[src/rtl/uart_pkg.sv]
// Shared constants, error codes, state encoding and the CRC-8 step
// used by the UART framing logic on both receive and transmit sides.
package uart_pkg;

    localparam logic [7:0] SYNC_BYTE  = 8'hA5;
    localparam logic [7:0] BCAST_ADDR = 8'hFF;
    localparam logic [7:0] CRC8_POLY  = 8'h07;

    localparam logic [1:0] ERR_CRC = 2'd0;
    localparam logic [1:0] ERR_LEN = 2'd1;
    localparam logic [1:0] ERR_TMO = 2'd2;
    localparam logic [1:0] ERR_OVR = 2'd3;

    typedef enum logic [2:0] {
        ST_IDLE,
        ST_ADDR,
        ST_LEN,
        ST_DATA,
        ST_CRC
    } state_e;

    function automatic logic [7:0] crc8_step(input logic [7:0] crc, input logic din);
        return {crc[6:0], 1'b0} ^ ((crc[7] ^ din) ? CRC8_POLY : 8'h00);
    endfunction

endpackage

[src/rtl/crc8_serial.sv]
// Bit-serial CRC-8 (poly 0x07, init 0x00); one data bit per enable strobe.
// Shared by the receive framer and the transmit framer.
module crc8_serial
    import uart_pkg::*;
(
    input  logic       clk,
    input  logic       rst,
    input  logic       clr,
    input  logic       en,
    input  logic       bit_in,
    output logic [7:0] crc
);

    logic [7:0] crc_q;

    // NOTE: state registers use non-blocking assignments so every flop samples pre-edge values.
    always_ff @(posedge clk or posedge rst) begin
        if (rst) begin
            crc_q <= 8'h00;
        end else if (clr) begin
            crc_q <= 8'h00;
        end else if (en) begin
            crc_q <= crc8_step(crc_q, bit_in);
        end
    end

    assign crc = crc_q;

endmodule

[src/rtl/uart_frame_rx.sv]
// Receive framer: parses SYNC/ADDR/LEN/payload/CRC8 frames from the UART,
// filters by address and holds one good frame for the command layer.
module uart_frame_rx
    import uart_pkg::*;
#(
    parameter logic [7:0] SYNC    = SYNC_BYTE,
    parameter logic [7:0] MY_ADDR = 8'h01,
    parameter int         MAX_LEN = 16,
    parameter int         TIMEOUT = 1024,
    parameter int         TW      = 11
) (
    input  logic       clk,
    input  logic       rst,
    input  logic [7:0] r_byte,
    input  logic       received,
    input  logic       r_bit,
    input  logic       r_bit_re,
    output logic       frame_valid,
    output logic [7:0] frame_addr,
    output logic [7:0] frame_len,
    input  logic [7:0] rd_idx,
    output logic [7:0] rd_data,
    input  logic       frame_ack,
    output logic       err,
    output logic [1:0] err_code
);

    localparam int            AW        = (MAX_LEN > 1) ? $clog2(MAX_LEN) : 1;
    localparam logic [7:0]    MAX_LEN_B = 8'(MAX_LEN);
    localparam logic [TW-1:0] TMO_LIMIT = TW'(TIMEOUT);

    state_e        state_q;
    logic [7:0]    addr_q;
    logic [7:0]    len_q;
    logic [7:0]    cnt_q;
    logic [TW-1:0] tmo_q;
    logic [7:0]    buf_q [MAX_LEN];
    logic [7:0]    crc;

    logic sof;
    logic crc_en;
    logic buf_we;
    logic tmo_hit;
    logic addr_ok;
    logic held;

    assign sof     = received && (state_q == ST_IDLE) && (r_byte == SYNC);
    assign crc_en  = r_bit_re && ((state_q == ST_ADDR) || (state_q == ST_LEN) || (state_q == ST_DATA));
    assign buf_we  = received && (state_q == ST_DATA) && !frame_valid;
    assign tmo_hit = (state_q != ST_IDLE) && !received && (tmo_q == TMO_LIMIT);
    assign addr_ok = (addr_q == MY_ADDR) || (addr_q == BCAST_ADDR);
    // An ack in the same cycle frees the slot for a frame completing now.
    assign held    = frame_valid && !frame_ack;

    crc8_serial u_crc (
        .clk    (clk),
        .rst    (rst),
        .clr    (sof),
        .en     (crc_en),
        .bit_in (r_bit),
        .crc    (crc)
    );

    always_ff @(posedge clk or posedge rst) begin
        if (rst) begin
            tmo_q <= '0;
        end else if (received || (state_q == ST_IDLE)) begin
            tmo_q <= '0;
        end else begin
            tmo_q <= tmo_q + TW'(1);
        end
    end

    // NOTE: payload storage has no reset; frame_valid=0 already marks its contents as meaningless.
    always_ff @(posedge clk) begin
        if (buf_we) begin
            buf_q[cnt_q[AW-1:0]] <= r_byte;
        end
    end

    always_ff @(posedge clk or posedge rst) begin
        if (rst) begin
            rd_data <= 8'h00;
        end else if (rd_idx < MAX_LEN_B) begin
            rd_data <= buf_q[rd_idx[AW-1:0]];
        end else begin
            rd_data <= 8'h00;
        end
    end

    always_ff @(posedge clk or posedge rst) begin
        if (rst) begin
            state_q     <= ST_IDLE;
            addr_q      <= 8'h00;
            len_q       <= 8'h00;
            cnt_q       <= 8'h00;
            frame_valid <= 1'b0;
            frame_addr  <= 8'h00;
            frame_len   <= 8'h00;
            err         <= 1'b0;
            err_code    <= ERR_CRC;
        end else begin
            err <= 1'b0;
            if (frame_valid && frame_ack) begin
                frame_valid <= 1'b0;
            end

            if (tmo_hit) begin
                state_q  <= ST_IDLE;
                err      <= 1'b1;
                err_code <= ERR_TMO;
            end else if (received) begin
                unique case (state_q)
                    ST_IDLE: begin
                        if (r_byte == SYNC) begin
                            state_q <= ST_ADDR;
                        end
                    end
                    ST_ADDR: begin
                        addr_q  <= r_byte;
                        state_q <= ST_LEN;
                    end
                    ST_LEN: begin
                        len_q <= r_byte;
                        cnt_q <= 8'h00;
                        if (r_byte > MAX_LEN_B) begin
                            state_q  <= ST_IDLE;
                            err      <= 1'b1;
                            err_code <= ERR_LEN;
                        end else if (r_byte == 8'h00) begin
                            state_q <= ST_CRC;
                        end else begin
                            state_q <= ST_DATA;
                        end
                    end
                    ST_DATA: begin
                        cnt_q <= cnt_q + 8'd1;
                        if (cnt_q == len_q - 8'd1) begin
                            state_q <= ST_CRC;
                        end
                    end
                    ST_CRC: begin
                        state_q <= ST_IDLE;
                        if (r_byte != crc) begin
                            err      <= 1'b1;
                            err_code <= ERR_CRC;
                        end else if (addr_ok) begin
                            if (held) begin
                                err      <= 1'b1;
                                err_code <= ERR_OVR;
                            end else begin
                                frame_valid <= 1'b1;
                                frame_addr  <= addr_q;
                                frame_len   <= len_q;
                            end
                        end
                    end
                    default: state_q <= ST_IDLE;
                endcase
            end
        end
    end

endmodule

[config.mk]
export PLATFORM = ihp-sg13g2
export DESIGN_NAME = uart_frame_rx
export DESIGN_NICKNAME = d
export VERILOG_FILES = /design/src/rtl/uart_pkg.sv /design/src/rtl/crc8_serial.sv /design/src/rtl/uart_frame_rx.sv
export SDC_FILE = /design/constraint.sdc
export NUM_CORES = 1
export LEC_CHECK = 0
export ABC_CLOCK_PERIOD_IN_PS = 4400
export BUFFER_PORTS_ARGS = -buffer_cell sg13g2_buf_2
export CAP_MARGIN = 20
export CORE_UTILIZATION = 30
export CTS_CLUSTER_DIAMETER = 30
export CTS_CLUSTER_SIZE = 7
export DETAILED_ROUTE_END_ITERATION = 12
export GPL_TIMING_DRIVEN = 0
export PLACE_DENSITY = 0.46
export SYNTH_ARGS = -nofsm -noshare
export SYNTH_HDL_FRONTEND = slang
export SYNTH_SLANG_ARGS = --single-unit
[constraint.sdc]
create_clock -name clk -period 4.4 [get_ports clk]
set_input_delay 0.22 -clock clk [delete_from_list [all_inputs] [get_ports clk]]
set_output_delay 0.22 -clock clk [all_outputs]
set_load 0.01 [all_outputs]
==> results summary, run 1 <==
The flow ran to the end, but the final reports show violations. The final reports fail on max-fanout violations. The area growth from synthesis to layout came out at 36.9%. Sequential cells account for a little over a third of the total power. Across the run, the number of max-cap violations was 0.

The critical path depth came out at 11. The upper clock frequency limit came out at around 0.53 GHz. The count of buffers from port buffering is 44.

The routed design could run at a clock period as short as 1.89 ns. After the last flow step, the layout net total stands at about 1100. The number of setup buffers added after CTS is 0.

The total number of vias came out at between 6000 and 7000. Measured along the y axis, the die boundary spans roughly 280 µm. The Metal2 wire length is 18.5 mm. Broken down by cell family, the worst path's largest delay share belongs to simple AND/OR/NAND/NOR gates. The register-to-register setup slack came out at between 2 and 3 ns. TritonCTS built the clock tree. The CTS buffer count came out at 91. The wire length of the first global-routing pass is 55.4 mm.

The clock arrives with approximately 0.017 ns of skew. Global routing used about 6.5% of the available tracks. In the routed layout, each cell is associated on average with a via count of approximately 5.7. The number of standard cells after synthesis came out at between 700 and 800.

The H-tree depth is 4. The kind of critical path is flip-flop to flip-flop. The switching share of total power is approximately 16%. The logic depth of the worst register-to-register path is 11.

The signal arrival time at the worst endpoint is around 2.2 ns. The transition time at the pin with the least slew margin is around 0.55 ns. The max-slew violation total from the final report is 0. The critical path goes through buf_4 > buf_1 > nand2b_2 > nor3_2 > nand3_1 > nor4_2 > nor2b_2 > buf_8 > buf_16 > buf_1 > mux2_1. The count of warnings emitted by yosys is 1. Setup violations remaining at the end of the flow were counted as 0. The total half-perimeter wirelength after legalization and detailed placement came out at between 20 and 30 mm. For this block, the routed nets add up to 37.2 mm of wire. The routed design uses roughly 18 mm of Metal3 wire. The filler cells instantiated in the layout total about 3400.

The detailed-route DRC error count is 0. The number of gates resized after CTS is 0. After synthesis, the netlist uses 38 different library cells. After clock tree synthesis, the flow added hold-fix buffers numbering 0.

The compound-cell area share of the yosys netlist is under 10%. The horizontal extent of the die came out at about 280 µm. The floorplan die area came out at roughly 76000 µm².

STA classifies the critical path startpoint as a flip-flop. The number of buffers on the longest clock path came out at 3. The detailed-route wire length per cell is about 34 µm. After detailed routing, the Metal4 layer carries about 250 µm of wire. For this design the static power due to leakage is roughly 2300 nW. Dividing total power by cell area gives a power density of between 200 and 300 nW/µm². The number of well taps is 0. The launch instance of the worst min-delay path is frame_ack.

The slowest stage of the critical path belongs to the cell sg13g2_nand3_1. The path class of the tightest hold or removal check is primary input to flip-flop. The initial antenna violation count is 0. The max-fanout violation count came out at 1. The XOR/XNOR share of the synthesized area is roughly 2.3%.

The number of hold violations in the final report is 0. The last weighted congestion value of the routability-driven placer came out at approximately 0.47. The fraction of layout instances using a drive strength above 1 is between 10% and 20%. For the worst setup path, the data required time is approximately 4.7 ns. The final worst-path cycle share came out at 43.0%. The part of the total power dissipated in combinational logic came out at around 3%. The switching power of the nets is ~0.0011 W. The floorplan row count is 63. Setup repair after global routing left no endpoint under its margin. The worst pin sits at a relative slew slack of between 70% and 80%. The total power came out at between 0.007 and 0.008 W. The maximum number of pins on one net before global-route repair is 17. The buffer and inverter count on the worst path came out at 5. The maximum fanout count along the critical path is 8.

The DRC marker count from the first detailed-route iteration came out at ~210. The basic-gate share of the synthesized area counting and, or, nand and nor cells came out at approximately 8.9%. The area inside the core boundary came out at 57400 µm². The clock network latency to the later pin of the worst-skew pair is ~0.4 ns.

The worst supply voltage drop on vdd came out at 0.00269 V. The delay of the slowest cell on the worst path is roughly 0.25 ns. The initial core utilization is 30.5%. The design internal power is ~0.0059 W. The clock network is responsible for 60.8% of the overall power. The endpoint identified for the worst register-to-register timing path is frame_len[6].

The final sum of negative setup slack is 0 ns. The clock drives about 200 sinks. The register bit count reported by yosys came out at 202. The total iterations of the first detailed-routing run is 4.

The combined area of all synthesized cells is 17500 µm². The remaining antenna violation count after routing is 0. The worst setup path is captured at a flip-flop. The count of cells along the worst hold path came out at 3. The root buffer cell chosen for the clock tree is sg13g2_buf_8.

The total overflow left after global routing is 0. The I/O pin total came out at 50. The count of inserted antenna diode cells came out at 0.

Measured against the total synthesized area, the mux share comes to between 20 and 25%. The synthesized area per cell is roughly 24 µm². The most frequent cell on the critical path is sg13g2_buf_1. The via count of the first global-routing pass came out at approximately 7200. The clock transition time at the flip-flop clock pins of the worst setup and hold paths is about 0.02 ns.

The startpoint identified for the worst register-to-register timing path is state_q[2]. After synthesis, the largest family of logic cells by area is multiplexers. The end of the worst hold path is frame_valid. The sequential fraction of the synthesis area is between 50% and 60%.
## worst max-delay path by stage
| stage | startpoint | end | slack, ns |
|---|---|---|---|
| after global placement | rst | rd_data[0] | 1.87 |
| after CTS | state_q[2] | frame_len[6] | 2.47 |
| after detailed placement | r_byte[6] | frame_len[2] | 2.46 |
| after floorplan | rst | addr_q[0] | 2.68 |
| final | state_q[2] | frame_len[6] | 2.51 |
| after global routing | state_q[2] | frame_len[6] | 2.30 |
## synthesized netlist by cell type
master,instances,area share [%]
sg13g2_nor4_1,12,0.75
sg13g2_a21o_1,7,0.51
sg13g2_buf_1,52,2.2
sg13g2_mux2_1,157,16
sg13g2_dfrbpq_1,202,57
sg13g2_and2_1,3,0.16
sg13g2_nor2_2,1,0.062
sg13g2_nor3_1,16,0.83
sg13g2_a22oi_1,18,1.1
sg13g2_and3_2,1,0.073
sg13g2_nor2b_1,16,0.83
sg13g2_tiehi,1,0.041
sg13g2_a221oi_1,3,0.25
sg13g2_nand2_1,28,1.2
sg13g2_mux4_1,40,8.7
sg13g2_buf_4,2,0.17
sg13g2_o21ai_1,14,0.73
sg13g2_nand3b_1,1,0.073
sg13g2_nand2_2,1,0.062
sg13g2_or4_1,1,0.083
sg13g2_and3_1,4,0.29
sg13g2_buf_2,16,0.83
sg13g2_and4_1,3,0.25
sg13g2_buf_8,2,0.27
sg13g2_nand3_1,8,0.41
sg13g2_nor2_1,31,1.3
sg13g2_or2_1,8,0.41
sg13g2_nor4_2,3,0.37
sg13g2_inv_1,23,0.72
sg13g2_xor2_1,16,1.3
sg13g2_nand2b_2,1,0.083
sg13g2_nand4_1,8,0.50
sg13g2_nor2b_2,1,0.073
sg13g2_xnor2_1,12,1.0
sg13g2_nor3_2,3,0.28
sg13g2_a21oi_1,5,0.26
sg13g2_nand2b_1,16,0.83
sg13g2_buf_16,1,0.26
## per-stage QoR
step,utilization [%],cells,instance area [µm²],hold slack (ns),worst slack [ns]
finish,41.8,1110,24000,0.0947,2.51
floorplan,-,864,18400,0.288,2.68
CTS,41.8,1110,24000,0.0778,2.47
global route,41.8,1110,24000,0.0722,2.30
detailed placement,33.5,961,19200,0.288,2.46
global placement,32.8,908,18800,0.287,1.87
## power by group through the flow
stage	registers [W]	clock network (W)	logic [W]
after global placement	0.00257	0	0.000195
final	0.00255	0.00428	0.000209
after CTS	0.00255	0.00431	0.000210
after floorplan	0.00256	0	0.000146
after detailed placement	0.00256	0	0.000210
after global routing	0.00255	0.00442	0.000232
## layout make-up
class                      count  area, µm²  share of cell area [%]
clock buffer                 100       4450                    18.6
multi-input combinational    438       6830                    28.5
tie                          128        929                    3.88
timing repair buffer          97        784                    3.27
buffer                        73        644                    2.69
sequential                   202       9900                    41.3
clock inverter                49        299                    1.25
inverter                      23        125                   0.523
## registers in the layout (all words and copies together) (netlist names)
signal,flops
addr_q,8
buf_q,128
cnt_q,8
err,1
err_code,2
frame_addr,8
frame_len,8
frame_valid,1
len_q,8
rd_data,8
state_q,3
tmo_q,11
u_crc.crc,8
## logic make-up (layout without fill, tap and decap cells)
group / Yosys count / count (layout)
mux: 197 / 197
xor+xnor: 28 / 28
flops: 202 / 202
buf+inv: 96 / 342
compound gates: 47 / 47
simple gates: 166 / 166
other cells: 1 / 128
## worst register-to-register path, stage by stage, from the launching register on
cell,delay [ns]
sg13g2_dfrbpq_1,0.18
sg13g2_buf_4,0.10
sg13g2_buf_1,0.16
sg13g2_nand2b_2,0.09
sg13g2_nor3_2,0.08
sg13g2_nand3_1,0.25
sg13g2_nor4_2,0.18
sg13g2_nor2b_2,0.16
sg13g2_buf_8,0.11
sg13g2_buf_16,0.08
sg13g2_buf_1,0.20
sg13g2_mux2_1,0.21
## routing by layer
layer / part of all wire (%) / global-route usage (%) / vias up
Metal1: - / - / 3404
Metal2: 50 / 14.7 / 2929
Metal3: 50 / 11.7 / 35
Metal4: 0.67 / 0 / 0
Metal5: 0 / 0 / -
## cells in the final DEF, fill, tap and decap left out, types with 18 or more instances in the layout
master | Yosys | final
sg13g2_inv_1 | 23 | 54
sg13g2_tiehi | 1 | 128
sg13g2_dfrbpq_1 | 202 | 202
sg13g2_buf_2 | 16 | 60
sg13g2_a22oi_1 | 18 | 18
sg13g2_nand2_1 | 28 | 28
sg13g2_buf_16 | 1 | 97
sg13g2_mux4_1 | 40 | 40
sg13g2_mux2_1 | 157 | 157
sg13g2_inv_2 | 0 | 18
sg13g2_buf_1 | 52 | 105
sg13g2_nor2_1 | 31 | 31
Note: power is estimated with default switching activity, not from simulation.
==> run 2: changes to the inputs <==
- ABC_CLOCK_PERIOD_IN_PS: 4400 -> 1600
- PLACE_DENSITY: 0.46 -> 0.47
- clock period: 4.4 -> 1.6 ns (I/O delays scaled with it)
==> results summary, run 2 (synthesized netlist as in run 1, its figures left out) <==
The clock transition time at the flip-flop clock pins of the worst setup and hold paths came out at 0.02 ns (about the same). The power per cell area came out at 794 nW/µm² (was 294 nW/µm²). The chip height came out at 277 µm (unchanged). The final clock skew is 0.0160 ns (was 0.0175 ns).

The clock network latency to the later pin of the worst-skew pair came to 0.39 ns (was 0.40 ns). The I/O pin total is 50 (unchanged). The sequential share of power is 36.6% (was 36.2%). The initial core utilization is 30.5% (unchanged). The minimum clock period after layout was 1.53 ns (was 1.89 ns). The floorplan die area came out at 76500 µm² (unchanged).

The via count normalized by instance count came out at 5.71 (was 5.74). The number of hold violations in the final report is 0 (unchanged). The critical-path cell with the highest stage delay is sg13g2_dfrbpq_1 (was sg13g2_nand3_1). The total half-perimeter wirelength after legalization and detailed placement is 26.6 mm (was 27.1 mm). List of cells traversed by the critical path: buf_4 > buf_8 > nand2b_2 > nor3_2 > nand3_1 > buf_1 > nor4_2 > nor2b_2 > buf_8 > buf_1 > mux2_1 (was buf_4 > buf_1 > nand2b_2 > nor3_2 > nand3_1 > nor4_2 > nor2b_2 > buf_8 > buf_16 > buf_1 > mux2_1). The number of clock sinks is 202 (unchanged). The critical path data required time came out at 1.88 ns (was 4.68 ns).

The leading cell type in the layout, fill and taps excluded is sg13g2_dfrbpq_1 (unchanged). The overall track demand over capacity in global routing came out at 6.44% (was 6.54%). The sort of element at the end of the critical path is a flip-flop (unchanged). The initial antenna violation count is 0 (unchanged). The net count reported at finish came out at 1090 (was 1076).

The horizontal extent of the die is 277 µm (unchanged). The maximum number of pins on one net before global-route repair came to 17 (unchanged). The count of endpoints failing setup in the final report came to 0 (unchanged). The max-slew violation total from the final report is 0 (unchanged). The remaining antenna violation count after routing came out at 0 (unchanged). The leakage dissipation came out at 2280 nW (about the same). The floorplan row count came out at 63 (unchanged). Run status: complete, but fails checks (unchanged).

The kind of critical path is flip-flop to flip-flop (unchanged). The number of well taps came out at 0 (unchanged). The switching power of the nets came out at 0.00314 W (was 0.00115 W). The transition time at the pin with the least slew margin is 0.498 ns (was 0.555 ns). The number of buffers on the longest clock path came out at 3 (unchanged). The switching share of total power was 16.4% (was 16.3%). The kind of path behind the tightest hold check is primary input to flip-flop (unchanged). The final worst-path cycle share is 95.4% (was 43.0%). The register-to-register setup slack is 0.07 ns (was 2.51 ns). The worst slack at placement is -0.344 ns (was 2.46 ns). Violations in the final reports: max-fanout violations (unchanged). The DRC marker count from the first detailed-route iteration came out at 174 (was 208).

The cell area after placement came out at 19200 µm² (about the same). The detailed-route wire length per cell was 33.3 µm (was 33.5 µm). The area inside the core boundary was 57400 µm² (unchanged).

The clock network fraction of total power is 60.4% (was 60.8%). The final wirelength came to 37.2 mm (about the same). The total number of vias came out at 6377 (was 6368). The fraction of layout instances using a drive strength above 1 is 18.6% (was 17.5%).

The number of flip-flops in the largest register is 128 (unchanged). The via count of the first global-routing pass was 6945 (was 7176). The design internal power is 0.0160 W (was 0.00588 W). The maximum fanout count along the critical path came to 8 (unchanged). The post-route cell area came out at 24100 µm² (was 24000 µm²).

The wire length of the first global-routing pass was 54.2 mm (was 55.4 mm). The number of cells in the design after placement came out at 960 (was 961). The area growth from synthesis to layout came out at 37.9% (was 36.9%). The worst supply voltage drop on vdd is 0.0335 V (was 0.00269 V). The detailed-route DRC error count came out at 0 (unchanged). The master cell of the clock root buffer was sg13g2_buf_8 (unchanged). The final worst-path setup slack came to 0.0738 ns (was 2.51 ns).

The H-tree depth was 4 (unchanged). The count of inserted antenna diode cells came out at 0 (unchanged). The part of the total power dissipated in combinational logic is 3.1% (was 3.0%). The CTS buffer count was 88 (was 91). The signal arrival time at the worst endpoint was 1.80 ns (was 2.17 ns). The post-route worst hold slack is 0.0464 ns (was 0.0947 ns). The number of standard cells in the layout, taps in and fillers out is 1116 (was 1110). The count of buffers from port buffering came to 44 (unchanged). The upper clock frequency limit came to 0.655 GHz (was 0.528 GHz). The CTS tree is done (unchanged). The type of origin of the critical path is a flip-flop (unchanged). The delay of the slowest cell on the worst path was 0.18 ns (was 0.25 ns). The max-fanout violation count is 1 (unchanged). The final standard cell utilization of the core was 42.1% (was 41.8%). The relative slew slack is 80.1% (was 77.9%). The total iterations of the first detailed-routing run came out at 4 (unchanged). The overflow left after global routing is 0 (unchanged). Highest-count cells in the layout ignoring fill and taps: sg13g2_dfrbpq_1 (202), sg13g2_mux2_1 (157), sg13g2_tiehi (128) (unchanged). The last weighted congestion value of the routability-driven placer came to 0.472 (was 0.468).

The number of max-capacitance violations reported came to 0 (unchanged).
-- run 2: cell types whose count changed in the layout (fill, tap and decap cells not counted), moves of 5 or more --
cell and delta:
sg13g2_buf_2 +5, sg13g2_buf_4 +5, sg13g2_dlygate4sd3_1 +6, sg13g2_inv_1 -6
-- run 2: what timing repair did --
action / CTS / global route
setup buffers: 8 / 6
endpoints found under the hold margin: 6 / 0
resized for setup: 12 / 18
endpoints found under the setup margin: 44 / 81
pin swaps: 2 / 4
hold buffers: 6 / 0
-- run 2: metal layers --
metal | track usage (%) | vias to the layer above | wire, µm
Metal3 | 11.6 | 37 | 18400
Metal5 | 0 | - | 3
Metal2 | 14.4 | 2905 | 18600
Metal1 | - | 3433 | -
Metal4 | 0 | 2 | 107
-- run 2: cell type report --
cell class | count | area, µm²
Buffer | 73 | 684
Clock buffer | 97 | 4380
Clock inverter | 41 | 252
Fill cell | 3340 | 33200
Inverter | 23 | 125
Multi-Input combinational cell | 438 | 6860
Sequential cell | 202 | 9900
Tie cell | 128 | 929
Timing Repair Buffer | 114 | 1020
-- run 2: worst max-delay path, delay by kind of cell, from the launching register on --
kind | cells | cell delay [ns]
buffers and inverters | 5 | 0.50
and+or+nand+nor | 5 | 0.54
muxes | 1 | 0.18
DFF | 1 | 0.18
-- run 2: worst paths after layout --
| kind | startpoint | endpoint | cells after the start |
|---|---|---|---|
| worst max-delay path | state_q[2] | frame_addr[5] | 11 |
| worst min-delay path | r_byte[4] | buf_q[10][4] | 3 |
| worst max register to register | state_q[2] | frame_addr[5] | 11 |
| worst min register to register | err_code[1] | err_code[1] | 2 |
| max in group asynchronous | rst | state_q[0] | 6 |
| min in group asynchronous | rst | cnt_q[6] | 4 |
-- run 2: through the flow --
stage / TNS, ns / total power, W
final: 0 / 0.0192
after global routing: -0.0577 / 0.0196
after CTS: 0 / 0.0192
after detailed placement: -7.04 / 0.00763
after global placement: -47.05 / 0.00760
after floorplan: 0 / 0.00745
-- run 2: power by group through the flow --
stage               combinational, W  sequential, W  clock (W)
CTS                         0.000590        0.00701     0.0116
floorplan                   0.000402        0.00704          0
global placement            0.000535        0.00706          0
global route                0.000643        0.00702     0.0119
finish                      0.000587        0.00701     0.0116
detailed placement          0.000576        0.00705          0
==> run 3: changes to the inputs <==
--- a/config.mk
+++ b/config.mk
@@ -6,5 +6,5 @@
 export NUM_CORES = 1
 export LEC_CHECK = 0
-export ABC_CLOCK_PERIOD_IN_PS = 1600
+export ABC_CLOCK_PERIOD_IN_PS = 1710
 export BUFFER_PORTS_ARGS = -buffer_cell sg13g2_buf_2
 export CAP_MARGIN = 20
@@ -14,5 +14,6 @@
 export DETAILED_ROUTE_END_ITERATION = 12
 export GPL_TIMING_DRIVEN = 0
-export PLACE_DENSITY = 0.47
+export PLACE_DENSITY = 0.46
+export SKIP_LAST_GASP = 1
 export SYNTH_ARGS = -nofsm -noshare
 export SYNTH_HDL_FRONTEND = slang
==> constraint.sdc (replaced) <==
create_clock -name clk -period 1.71 [get_ports clk]
set_input_delay 0.0855 -clock clk [delete_from_list [all_inputs] [get_ports clk]]
set_output_delay 0.0855 -clock clk [all_outputs]
set_load 0.1 [all_outputs]
==> results summary, run 3 (synthesized netlist as in run 1, its figures left out) <==
The total iterations of the first detailed-routing run is 5 (was 4). The total number of vias came out at 6408 (was 6377). The initial core utilization was 30.5% (unchanged). Setup repair after global routing left no endpoint under its margin. The most frequent cell on the critical path is sg13g2_buf_4. The wire length on Metal4 is 268 µm (was 107 µm). The number of flip-flops in the largest register came out at 128 (unchanged). The buffer and inverter count on the worst path is 5 (unchanged). The number of buffers on the longest clock path came out at 3 (unchanged). The number of cells in the design after placement is 961 (was 960). The via count of the first global-routing pass came to 7208 (was 6945). The final clock skew is 0.0181 ns (was 0.0160 ns). The upper clock frequency limit came out at 0.637 GHz (was 0.655 GHz). The via count normalized by instance count is 5.73 (was 5.71). The detailed-routed wire length on Metal3 came out at 18.4 mm (about the same). The number of max-capacitance violations reported is 0 (unchanged). The cell area after placement came out at 19200 µm² (about the same).

The relative slew slack is 77.3% (was 80.1%). The critical path depth is 11 (unchanged). The H-tree depth came out at 4 (unchanged). The signal arrival time at the worst endpoint is 1.84 ns (was 1.80 ns). The critical path data required time is 1.98 ns (was 1.88 ns). The cell family contributing the most delay on the critical path is simple AND/OR/NAND/NOR gates (unchanged). The CTS buffer count is 91 (was 88). The leading cell type in the layout, fill and taps excluded was sg13g2_dfrbpq_1 (unchanged). The fraction of layout instances using a drive strength above 1 came out at 18.2% (was 18.6%). The final wirelength was 37.3 mm (was 37.2 mm). The count of endpoints failing setup in the final report came out at 0 (unchanged). Violations in the final reports: max-fanout violations (unchanged). The floorplan row count came out at 63 (unchanged). The master cell of the clock root buffer is sg13g2_buf_8 (unchanged). The logic depth of the worst register-to-register path is 11 (unchanged). The count of buffers from port buffering came out at 44 (unchanged). The number of hold violations in the final report is 0 (unchanged).

The count of cells along the worst hold path is 3 (unchanged). The delay of the slowest cell on the worst path is 0.18 ns (about the same). The number of clock sinks is 202 (unchanged). The leakage dissipation was 2280 nW (about the same). The floorplan die area came to 76500 µm² (unchanged).

The initial antenna violation count is 0 (unchanged). The overflow left after global routing is 0 (unchanged). The remaining antenna violation count after routing was 0 (unchanged). The number of fillers in the final layout is 3356 (was 3340). The total half-perimeter wirelength after legalization and detailed placement is 27.1 mm (was 26.6 mm). The wire length of the first global-routing pass came out at 55.4 mm (was 54.2 mm). The transition time at the pin with the least slew margin came out at 0.569 ns (was 0.498 ns). Run status: complete, but fails checks (unchanged). The net count reported at finish came out at 1085 (was 1090). The CTS tree was done (unchanged).

The combined area of the multi-input logic cells is 6840 µm² (was 6860 µm²). The kind of path behind the tightest hold check was primary input to flip-flop (unchanged). The DRC marker count from the first detailed-route iteration came out at 231 (was 174). The horizontal extent of the die was 277 µm (unchanged). The sort of element at the end of the critical path is a flip-flop (unchanged). The kind of critical path is flip-flop to flip-flop (unchanged). The chip height is 277 µm (unchanged). The max-fanout violation count was 1 (unchanged). The area growth from synthesis to layout came to 37.9% (about the same). The type of origin of the critical path was a flip-flop (unchanged). The worst supply voltage drop on vdd came out at 0.00727 V (was 0.0335 V). The post-route cell area is 24100 µm² (about the same). The critical-path cell with the highest stage delay is sg13g2_dfrbpq_1 (unchanged). The detailed-route wire length per cell came to 33.3 µm (about the same). The number of well taps was 0 (unchanged). The detailed-route DRC error count is 0 (unchanged). The last weighted congestion value of the routability-driven placer is 0.468 (was 0.472). The clock transition time at the flip-flop clock pins of the worst setup and hold paths came to 0.02 ns (about the same).

The maximum number of pins on one net before global-route repair is 17 (unchanged). The area inside the core boundary came out at 57400 µm² (unchanged). The minimum clock period after layout came out at 1.57 ns (was 1.53 ns). The overall track demand over capacity in global routing is 6.53% (was 6.44%).

The count of inserted antenna diode cells is 0 (unchanged). The clock network latency to the later pin of the worst-skew pair is 0.40 ns (was 0.39 ns). The final worst-path cycle share came out at 91.8% (was 95.4%).

The number of standard cells in the layout, taps in and fillers out came out at 1119 (was 1116). The I/O pin total came out at 50 (unchanged). The max-slew violation total from the final report came out at 0 (unchanged). The Metal2 wire length came out at 18.6 mm (about the same). List of cells traversed by the critical path: buf_4 > buf_2 > nand2b_2 > nor3_2 > nand3_1 > nor4_2 > nor2b_2 > buf_8 > buf_16 > buf_4 > mux2_1 (was buf_4 > buf_8 > nand2b_2 > nor3_2 > nand3_1 > buf_1 > nor4_2 > nor2b_2 > buf_8 > buf_1 > mux2_1). The power per cell area was 752 nW/µm² (was 794 nW/µm²).

The area taken by flip-flops and latches came out at 9900 µm² (unchanged). The maximum fanout count along the critical path came out at 8 (unchanged). Highest-count cells in the layout ignoring fill and taps: sg13g2_dfrbpq_1 (202), sg13g2_mux2_1 (157), sg13g2_tiehi (128) (unchanged).
[run 3: changes by cell type in the layout (fill, tap and decap cells not counted)]
cell and change:
sg13g2_inv_1 +6, sg13g2_buf_1 -3, sg13g2_buf_4 -3, sg13g2_inv_2 +2
sg13g2_nor2b_1 +2, sg13g2_nor2b_2 -2, sg13g2_and2_1 +1, sg13g2_and2_2 -1
sg13g2_buf_8 +1, sg13g2_nor3_1 +1, sg13g2_nor3_2 -1
[run 3: power breakdown]
group	internal (W)	total, W	switching [W]
Sequential	0.00651	0.00656	0.0000403
Combinational	0.000249	0.000577	0.000328
Clock	0.00838	0.0110	0.00262
Total	0.0151	0.0181	0.00299
[run 3: path summary, 6_finish.rpt]
| kind | start | end | slack, ns |
|---|---|---|---|
| max | state_q[2] | frame_len[6] | 0.14 |
| min | r_byte[4] | buf_q[11][4] | 0.05 |
| max reg2reg | state_q[2] | frame_len[6] | 0.14 |
| min reg2reg | err_code[1] | err_code[1] | 0.28 |
| max in group asynchronous | rst | len_q[1] | 0.71 |
| min in group asynchronous | rst | addr_q[5] | 0.12 |
[run 3: final cells by class]
class                      count  area share, %
multi-input combinational    438           28.4
clock inverter                49           1.24
buffer                        73           2.70
clock buffer                 100           18.4
tie                          128           3.85
timing repair buffer         106           3.88
inverter                      23          0.519
sequential                   202           41.0
[run 3: worst min-delay path: cells and delay by family]
kind	cells	cell delay [ns]
buffers and inverters	2	0.18
multiplexers	1	0.13
[run 3: layer usage]
metal / track usage (%) / vias to the layer above / share of wire [%]
Metal5: 0 / - / 0
Metal2: 14.7 / 2945 / 50
Metal1: - / 3421 / -
Metal4: 0 / 0 / 0.72
Metal3: 11.7 / 42 / 49
[run 3: metrics by stage]
step	hold slack [ns]	power [W]	utilization, %	setup slack (ns)	setup TNS, ns
5_1_grt	0.0272	0.0186	42.1	0.00394	0
6_report	0.0495	0.0181	42.1	0.140	0
3_3_place_gp	0.287	0.00714	32.8	-0.682	-45.59
3_5_place_dp	0.288	0.00717	33.5	-0.225	-1.68
4_1_cts	0.0248	0.0182	41.9	0.0237	0
2_1_floorplan	0.254	0.00699	-	0.129	0
[run 3: timing repair]
| action | 4_1_cts | 5_1_grt |
|---|---|---|
| hold endpoints to repair | 6 | 0 |
| endpoints found under the setup margin | 14 | 29 |
| hold buffers | 6 | 0 |
| setup buffers | 1 | 2 |
| resized for setup | 4 | 8 |
| pin swaps | 1 | 0 |
